File: config.mk
export PLATFORM = ihp-sg13g2
export DESIGN_NAME = pid_controller_mc_flat
export DESIGN_NICKNAME = d
export VERILOG_FILES = /design/src/rtl/pid_controller_mc_pkg.sv /design/src/rtl/pid_controller_mc_if.sv /design/src/rtl/pid_controller_mc_mul.sv /design/src/rtl/pid_controller_mc.sv /design/src/flat_wrapper.sv
export SDC_FILE = /design/constraint.sdc
export NUM_CORES = 2
export LEC_CHECK = 0
export BUFFER_PORTS_ARGS = -buffer_cell sg13g2_buf_2
export CAP_MARGIN = 20
export CELL_PAD_IN_SITES_DETAIL_PLACEMENT = 2
export CELL_PAD_IN_SITES_GLOBAL_PLACEMENT = 2
export CORE_MARGIN = 35
export CORE_UTILIZATION = 37
export CTS_CLUSTER_DIAMETER = 50
export CTS_CLUSTER_SIZE = 4
export DETAILED_ROUTE_END_ITERATION = 16
export PLACE_DENSITY = 0.81
export SETUP_SLACK_MARGIN = 0.15
export SLEW_MARGIN = 20
export SYNTH_ARGS = -nofsm -noshare
export SYNTH_HDL_FRONTEND = slang
export SYNTH_SLANG_ARGS = --single-unit
File: constraint.sdc
create_clock -name clk -period 6.3 [get_ports clk]
set_input_delay 0.315 -clock clk [delete_from_list [all_inputs] [get_ports clk]]
set_output_delay 0.315 -clock clk [all_outputs]
set_load 0.05 [all_outputs]
File: src/rtl/pid_controller_mc_pkg.sv
// rtl/pid_controller_mc_pkg.sv - shared types and helpers for the multi-channel PID controller
package pid_pkg;

  typedef enum logic [2:0] {
    S_IDLE  = 3'd0,
    S_MUL_P = 3'd1,
    S_MUL_I = 3'd2,
    S_MUL_D = 3'd3,
    S_SUM   = 3'd4,
    S_OUT   = 3'd5
  } pid_state_t;

  // Accumulator width: full product plus two guard bits for the three-term sum.
  function automatic int acc_width(input int err_w, input int gain_w);
    return err_w + gain_w + 10;
  endfunction

  // Signed saturation on a common 64-bit carrier.
  function automatic logic signed [63:0] clamp(input logic signed [63:0] v,
                                               input logic signed [63:0] lo,
                                               input logic signed [63:0] hi);
    if (v < lo) return lo;
    if (v > hi) return hi;
    return v;
  endfunction

endpackage

File: src/rtl/pid_controller_mc_if.sv
// rtl/pid_controller_mc_if.sv - sample/command bus between error stage, controller and actuator stage
interface pid_controller_mc_if #(
  parameter int NUM_CH = 4,
  parameter int CH_W   = 2,
  parameter int ERR_W  = 32,
  parameter int GAIN_W = 16,
  parameter int OUT_W  = 16
);
  logic                     err_valid;
  logic                     err_ready;
  logic [CH_W-1:0]          err_ch;
  logic signed [ERR_W-1:0]  err;
  logic signed [GAIN_W-1:0] kp;
  logic signed [GAIN_W-1:0] ki;
  logic signed [GAIN_W-1:0] kd;
  logic [NUM_CH-1:0]        clr;
  logic                     out_valid;
  logic [CH_W-1:0]          out_ch;
  logic signed [OUT_W-1:0]  out;
  logic                     out_sat;

  modport master (
    output err_valid, err_ch, err, kp, ki, kd, clr,
    input  err_ready, out_valid, out_ch, out, out_sat
  );

  modport slave (
    input  err_valid, err_ch, err, kp, ki, kd, clr,
    output err_ready, out_valid, out_ch, out, out_sat
  );
endinterface

File: src/rtl/pid_controller_mc_mul.sv
// rtl/pid_controller_mc_mul.sv - registered signed multiplier shared by all PID terms
module pid_mul #(
  parameter int A_W = 16,
  parameter int B_W = 40
) (
  input  logic                     clk,
  input  logic                     rst_n,
  input  logic signed [A_W-1:0]    a_i,
  input  logic signed [B_W-1:0]    b_i,
  output logic signed [A_W+B_W-1:0] p_o
);
  localparam int P_W = A_W + B_W;

  logic signed [P_W-1:0] p_q;

  // One product per cycle, available the cycle after the operands
  always_ff @(posedge clk or negedge rst_n) begin
    if (!rst_n) p_q <= '0;
    else        p_q <= P_W'(a_i) * P_W'(b_i);
  end

  assign p_o = p_q;
endmodule

File: src/rtl/pid_controller_mc.sv
// rtl/pid_controller_mc.sv - time-shared multi-channel PID controller with anti-windup
module pid_controller_mc
  import pid_pkg::*;
#(
  parameter int NUM_CH  = 4,
  parameter int CH_W    = (NUM_CH > 1) ? $clog2(NUM_CH) : 1,
  parameter int ERR_W   = 32,
  parameter int GAIN_W  = 16,
  parameter int SHIFT   = 10,
  parameter int OUT_W   = 16,
  parameter int OUT_MIN = -5,
  parameter int OUT_MAX = 5,
  parameter int I_LIM   = 2**20
) (
  input logic                clk,
  input logic                rst_n,
  pid_controller_mc_if.slave bus
);
  localparam int IW    = ERR_W + 8;
  localparam int PW    = GAIN_W + IW;
  localparam int ACC_W = acc_width(ERR_W, GAIN_W);

  pid_state_t state_q, state_d;

  logic [CH_W-1:0]          ch_q;
  logic                     ch_ok_q;
  logic signed [ERR_W-1:0]  err_q;
  logic signed [GAIN_W-1:0] kp_q, ki_q, kd_q;
  logic signed [IW-1:0]     icand_q, d_q;
  logic signed [ACC_W-1:0]  acc_q;
  logic                     commit_q;
  logic                     out_valid_q;
  logic [CH_W-1:0]          out_ch_q;
  logic signed [OUT_W-1:0]  out_q;
  logic                     out_sat_q;

  logic signed [IW-1:0]     integ_q [NUM_CH];
  logic signed [ERR_W-1:0]  eprev_q [NUM_CH];
  logic [NUM_CH-1:0]        primed_q;

  logic signed [IW-1:0]     integ_sel;
  logic signed [ERR_W-1:0]  eprev_sel;
  logic                     primed_sel;
  logic signed [IW-1:0]     icand_d, d_d;

  logic signed [GAIN_W-1:0] mul_a;
  logic signed [IW-1:0]     mul_b;
  logic signed [PW-1:0]     mul_p;

  logic signed [ACC_W-1:0]  sum_w, s_w;
  logic signed [63:0]       s64, s_clamp;
  logic                     windup;

  // Tags at or above NUM_CH are still accepted but never touch channel state.
  logic [(1<<CH_W)-1:0]     ch_ok_map;
  for (genvar g = 0; g < (1 << CH_W); g++) begin : g_ch_ok
    assign ch_ok_map[g] = (g < NUM_CH);
  end

  // FSM state register
  always_ff @(posedge clk or negedge rst_n) begin
    if (!rst_n) state_q <= S_IDLE;
    else        state_q <= state_d;
  end

  // Fixed six-step sequence; a sample is only taken in IDLE
  always_comb begin
    state_d       = state_q;
    bus.err_ready = 1'b0;
    case (state_q)
      S_IDLE: begin
        bus.err_ready = 1'b1;
        if (bus.err_valid) state_d = S_MUL_P;
      end
      S_MUL_P: state_d = S_MUL_I;
      S_MUL_I: state_d = S_MUL_D;
      S_MUL_D: state_d = S_SUM;
      S_SUM:   state_d = S_OUT;
      S_OUT:   state_d = S_IDLE;
      default: state_d = S_IDLE;
    endcase
  end

  // Look up the offered channel's state and form the clamped integral and derivative
  always_comb begin
    integ_sel  = '0;
    eprev_sel  = '0;
    primed_sel = 1'b0;
    for (int k = 0; k < NUM_CH; k++) begin
      if (CH_W'(k) == bus.err_ch) begin
        integ_sel  = integ_q[k];
        eprev_sel  = eprev_q[k];
        primed_sel = primed_q[k];
      end
    end
    icand_d = IW'(clamp(64'(integ_sel) + 64'(bus.err), -64'(I_LIM), 64'(I_LIM)));
    d_d     = primed_sel ? IW'(64'(bus.err) - 64'(eprev_sel)) : '0;
  end

  // Steer the shared multiplier to one term per MUL state
  always_comb begin
    mul_a = '0;
    mul_b = '0;
    case (state_q)
      S_MUL_P: begin mul_a = kp_q; mul_b = IW'(err_q); end
      S_MUL_I: begin mul_a = ki_q; mul_b = icand_q;    end
      S_MUL_D: begin mul_a = kd_q; mul_b = d_q;        end
      default: ;
    endcase
  end

  pid_mul #(.A_W(GAIN_W), .B_W(IW)) u_mul (
    .clk   (clk),
    .rst_n (rst_n),
    .a_i   (mul_a),
    .b_i   (mul_b),
    .p_o   (mul_p)
  );

  // Final sum, floor scaling, output saturation and the windup inhibit decision
  always_comb begin
    sum_w   = acc_q + ACC_W'(mul_p);
    s_w     = sum_w >>> SHIFT;
    s64     = 64'(s_w);
    s_clamp = clamp(s64, 64'(OUT_MIN), 64'(OUT_MAX));
    windup  = ((s64 > 64'(OUT_MAX)) && !err_q[ERR_W-1] && (err_q != '0)) ||
              ((s64 < 64'(OUT_MIN)) &&  err_q[ERR_W-1]);
  end

  // Sample capture, product accumulation and command register
  always_ff @(posedge clk or negedge rst_n) begin
    if (!rst_n) begin
      ch_q        <= '0;
      ch_ok_q     <= 1'b0;
      err_q       <= '0;
      kp_q        <= '0;
      ki_q        <= '0;
      kd_q        <= '0;
      icand_q     <= '0;
      d_q         <= '0;
      acc_q       <= '0;
      commit_q    <= 1'b0;
      out_valid_q <= 1'b0;
      out_ch_q    <= '0;
      out_q       <= '0;
      out_sat_q   <= 1'b0;
    end else begin
      out_valid_q <= 1'b0;
      case (state_q)
        S_IDLE: begin
          if (bus.err_valid) begin
            ch_q    <= bus.err_ch;
            ch_ok_q <= ch_ok_map[bus.err_ch];
            err_q   <= bus.err;
            kp_q    <= bus.kp;
            ki_q    <= bus.ki;
            kd_q    <= bus.kd;
            icand_q <= icand_d;
            d_q     <= d_d;
          end
        end
        S_MUL_I: acc_q <= ACC_W'(mul_p);
        S_MUL_D: acc_q <= acc_q + ACC_W'(mul_p);
        S_SUM: begin
          out_valid_q <= 1'b1;
          out_ch_q    <= ch_q;
          if (ch_ok_q) begin
            out_q     <= OUT_W'(s_clamp);
            out_sat_q <= (s64 != s_clamp);
            commit_q  <= !windup;
          end else begin
            out_q     <= '0;
            out_sat_q <= 1'b0;
            commit_q  <= 1'b0;
          end
        end
        default: ;
      endcase
    end
  end

  // Per-channel state: clear has priority over the OUT-cycle update
  always_ff @(posedge clk or negedge rst_n) begin
    if (!rst_n) begin
      for (int k = 0; k < NUM_CH; k++) begin
        integ_q[k] <= '0;
        eprev_q[k] <= '0;
      end
      primed_q <= '0;
    end else begin
      for (int k = 0; k < NUM_CH; k++) begin
        if (bus.clr[k]) begin
          integ_q[k]  <= '0;
          eprev_q[k]  <= '0;
          primed_q[k] <= 1'b0;
        end else if (state_q == S_OUT && ch_ok_q && ch_q == CH_W'(k)) begin
          eprev_q[k]  <= err_q;
          primed_q[k] <= 1'b1;
          if (commit_q) integ_q[k] <= icand_q;
        end
      end
    end
  end

  assign bus.out_valid = out_valid_q;
  assign bus.out_ch    = out_ch_q;
  assign bus.out       = out_q;
  assign bus.out_sat   = out_sat_q;
endmodule

File: src/flat_wrapper.sv
// flat-port wrapper written by rule: the top's interface ports become plain ports
module pid_controller_mc_flat import pid_pkg::*;
#(
  parameter int NUM_CH  = 4,
  parameter int CH_W    = (NUM_CH > 1) ? $clog2(NUM_CH) : 1,
  parameter int ERR_W   = 32,
  parameter int GAIN_W  = 16,
  parameter int SHIFT   = 10,
  parameter int OUT_W   = 16,
  parameter int OUT_MIN = -5,
  parameter int OUT_MAX = 5,
  parameter int I_LIM   = 2**20
)
  (clk, rst_n, bus_err_valid, bus_err_ch, bus_err, bus_kp, bus_ki, bus_kd, bus_clr, bus_err_ready, bus_out_valid, bus_out_ch, bus_out, bus_out_sat);
  pid_controller_mc_if #(.NUM_CH(NUM_CH), .CH_W(CH_W), .ERR_W(ERR_W), .GAIN_W(GAIN_W), .OUT_W(OUT_W)) bus_i ();
  input logic clk;
  input logic rst_n;
  input wire logic [$bits(bus_i.err_valid)-1:0] bus_err_valid;
  input wire logic [$bits(bus_i.err_ch)-1:0] bus_err_ch;
  input wire logic [$bits(bus_i.err)-1:0] bus_err;
  input wire logic [$bits(bus_i.kp)-1:0] bus_kp;
  input wire logic [$bits(bus_i.ki)-1:0] bus_ki;
  input wire logic [$bits(bus_i.kd)-1:0] bus_kd;
  input wire logic [$bits(bus_i.clr)-1:0] bus_clr;
  output wire logic [$bits(bus_i.err_ready)-1:0] bus_err_ready;
  output wire logic [$bits(bus_i.out_valid)-1:0] bus_out_valid;
  output wire logic [$bits(bus_i.out_ch)-1:0] bus_out_ch;
  output wire logic [$bits(bus_i.out)-1:0] bus_out;
  output wire logic [$bits(bus_i.out_sat)-1:0] bus_out_sat;
  assign bus_i.err_valid = bus_err_valid;
  assign bus_i.err_ch = bus_err_ch;
  assign bus_i.err = bus_err;
  assign bus_i.kp = bus_kp;
  assign bus_i.ki = bus_ki;
  assign bus_i.kd = bus_kd;
  assign bus_i.clr = bus_clr;
  assign bus_err_ready = bus_i.err_ready;
  assign bus_out_valid = bus_i.out_valid;
  assign bus_out_ch = bus_i.out_ch;
  assign bus_out = bus_i.out;
  assign bus_out_sat = bus_i.out_sat;
  pid_controller_mc #(.NUM_CH(NUM_CH), .CH_W(CH_W), .ERR_W(ERR_W), .GAIN_W(GAIN_W), .SHIFT(SHIFT), .OUT_W(OUT_W), .OUT_MIN(OUT_MIN), .OUT_MAX(OUT_MAX), .I_LIM(I_LIM)) u_core (.clk(clk), .rst_n(rst_n), .bus(bus_i));
endmodule
==> run_results.csv <==
group,metric,value,unit
grt,grt_pass1_vias,59900,
sta,fin_ws,-951,ps
die,die_x,592,microns
sta,setup_viol_count_final,17,
die,core_area,270000,sq um
cells_and_area,multiInputGateArea,67400,sq um
sta,slew-limit-headroom,0.652,
status,status,"finished, violations left",
setup_path,cp_common_cell,"buf_1",
sta,drv_fanout,1,
drt,wl_per_cell,44.3,microns
sta,max_freq,138,MHz
sta,post-route-min-period,7250,ps
setup_path,crit_path_max_fanout,8,
setup_path,worst_ep_required_time,6570,ps
yosys,synth.top_cell.area_share,0.235,
drt,dr.pass1.iters,5,
clocking,numCtsBuffers,180,
setup_path,startpoint_type,"flop",
grt,grt_use_total,0.120,
sta,min_period_over_period,1.15,
sta,holdWs,171,ps
grt,grt-ovfl-total,0,
yosys,synth_top_area_cell,"dfrbpq_1",
drt,drcViolationCount,0,
drt,totalWireLength,385000,microns
sta,rsz0062_at_grt,"true",
job,maxCapViolCount,0,
yosys,syn_avg_cell_area,12.5,sq um
yosys,ys_warn_count,1,
setup_path,max_stage_delay,290,ps
placement,preCtsSetupSlack,-315,ps
placement,gp_congestion,0.523,
grt,grt_max_degree,17,
placement,dpl.hpwl,247000,microns
die,num_rows,137,
clocking,clock-sinks,484,
yosys,ys_types,40,
yosys,synthTopCellsByArea,"dfrbpq_1 (23%), xnor2_1 (13%), nand2_1 (7.3%)",
sta,fin_skew,55.8,ps
cells_and_area,final_cell_area,114000,sq um
yosys,syn_nets,8186,
placement,port_buffers,109,
die,initial_core_util,0.373,
worst_hold_path,min_path_type,"in -> reg",
cells_and_area,drive_gt1_frac,0.0999,
clocking,clk-insertion-delay-late,450,ps
drt,route.antenna.remaining_nets,0,
drt,via_per_inst,7.43,
clocking,cts.reportedPaths.clkPinSlew,20,ps
yosys,syn_inst,8097,
clocking,htreeDepth,5,
cells_and_area,final_util,0.421,
drt,vias,64600,
die,die_y,592,microns
setup_path,crit_path_end_kind,"flop",
clocking,clockBufferDepth,4,
cells_and_area,area_growth_syn_to_layout,12.7,%
die,dieArea,351000,sq um
die,ios,110,
yosys,synth-seq-area-share,0.235,
yosys,synth_seq_cells,484,
die,taps,0,
setup_path,worstSetupPathType,"reg -> reg",
cells_and_area,fin_nets,8754,
grt,antenna_found_initial,5,
drt,first_iter_violations,6056,
cells_and_area,fillers,18400,
status,violations,"fanout limit, setup timing",
yosys,synth_area,101000,sq um
clocking,root_buffer,"buf_16",
sta,hold_viol_final,0,
yosys,synth_ff_type,"dfrbpq_1",
placement,dpl_cell_area,99200,sq um
setup_path,crit_slowest_cell,"xnor2_1",
sta,tightest_slew,872,ps
clocking,cts_tree,"done",
sta,slew_viol_final,0,
grt,grt_pass1_wl,494000,microns
setup_path,arrival,7520,ps
cells_and_area,regArea,23700,sq um
[registers in the layout, summed over array words and instances, names as in the netlist, 3 cells and up]
signal,cells
u_core.kd_q,16
u_core.acc_q,58
u_core.err_q,32
u_core.primed_q,4
u_core.ki_q,16
u_core.kp_q,16
u_core.eprev_q,128
u_core.d_q,33
u_core.bus.out,4
u_core.icand_q,22
u_core.state_q,3
u_core.integ_q,88
u_core.u_mul.p_o,56
[routing by layer]
metal	vias up	track usage	part of all wire	wire [microns]
Metal5	-	0	0.0040	1540
Metal4	118	0.0133	0.12	47300
Metal3	4321	0.175	0.38	146000
Metal2	31900	0.306	0.49	190000
Metal1	28300	-	-	-
[critical path, delay by kind of cell (launching register included)]
family | cells | cell delay (ps)
simple gates | 6 | 900
compound gates | 4 | 630
buf+inv | 50 | 4500
flops | 1 | 260
xor+xnor | 3 | 560
mux | 1 | 220
[metrics by stage]
stage               std cells  setup TNS (ps)
floorplan                8097               0
global route             8693          -13940
detailed placement       7977           -1900
global placement         7977            -783
CTS                      8338               0
finish                   8694           -4170
[cells in the mapped netlist, types with 77 or more instances]
library cell and instances:
a21o_1 164, a22oi_1 268, or2_1 138, nand2_1 1015, o21ai_1 682, mux2_1 173
nand4_1 79, nand2b_1 164, a21oi_1 560, inv_1 256, a221oi_1 77, buf_4 91
nor3_1 185, buf_2 166, nand3_1 170, buf_1 742, dfrbpq_1 484, nor2_1 807
nor2b_1 138, xor2_1 299, xnor2_1 908, and2_1 157
[placed cells by master (no fill, tap or decap), drive strengths merged, types with 268 or more instances in the layout]
| master | count |
|---|---|
| nand2 | 1018 |
| buf | 1549 |
| xor2 | 299 |
| xnor2 | 908 |
| a22oi | 268 |
| nor2 | 827 |
| o21ai | 682 |
| inv | 285 |
| a21oi | 575 |
| dfrbpq | 484 |
[cell type report]
class	instances	share of cell area
flip-flops and latches	484	0.208
diodes	1	0.0000478
multi-input cells	6317	0.593
clock buffers	183	0.0730
repair buffers	1424	0.112
clock inverters	27	0.00150
inverters	258	0.0124
[cell families after synthesis]
group	synth area share
simple gates	0.260
mux	0.0519
flops	0.235
xor+xnor	0.174
buf+inv	0.106
compound gates	0.174
[final timing paths]
path / start / endpoint / slack, ps / cells after the start
setup / recovery: u_core.state_q[0] / u_core.u_mul.p_o[10] / -950 / 64
hold / removal: bus_err[15] / u_core.err_q[15] / 170 / 2
setup reg to reg: u_core.state_q[0] / u_core.u_mul.p_o[10] / -950 / 64
hold reg to reg: u_core.bus.out[2] / u_core.bus.out[2] / 290 / 2
max in group asynchronous: rst_n / u_core.ki_q[9] / 3480 / 9
min in group asynchronous: rst_n / u_core.bus.out_ch[1] / 530 / 2
[timing repair]
item,in CTS,in global routing
setup endpoints to repair,17,47
gates resized for setup,64,251
pin swaps,76,287
hold buffers,58,0
hold endpoints to repair,61,0
setup buffers,93,355
Power is not shown: default switching activity piles up to over one toggle a cycle in this logic, so the estimate is an artifact.
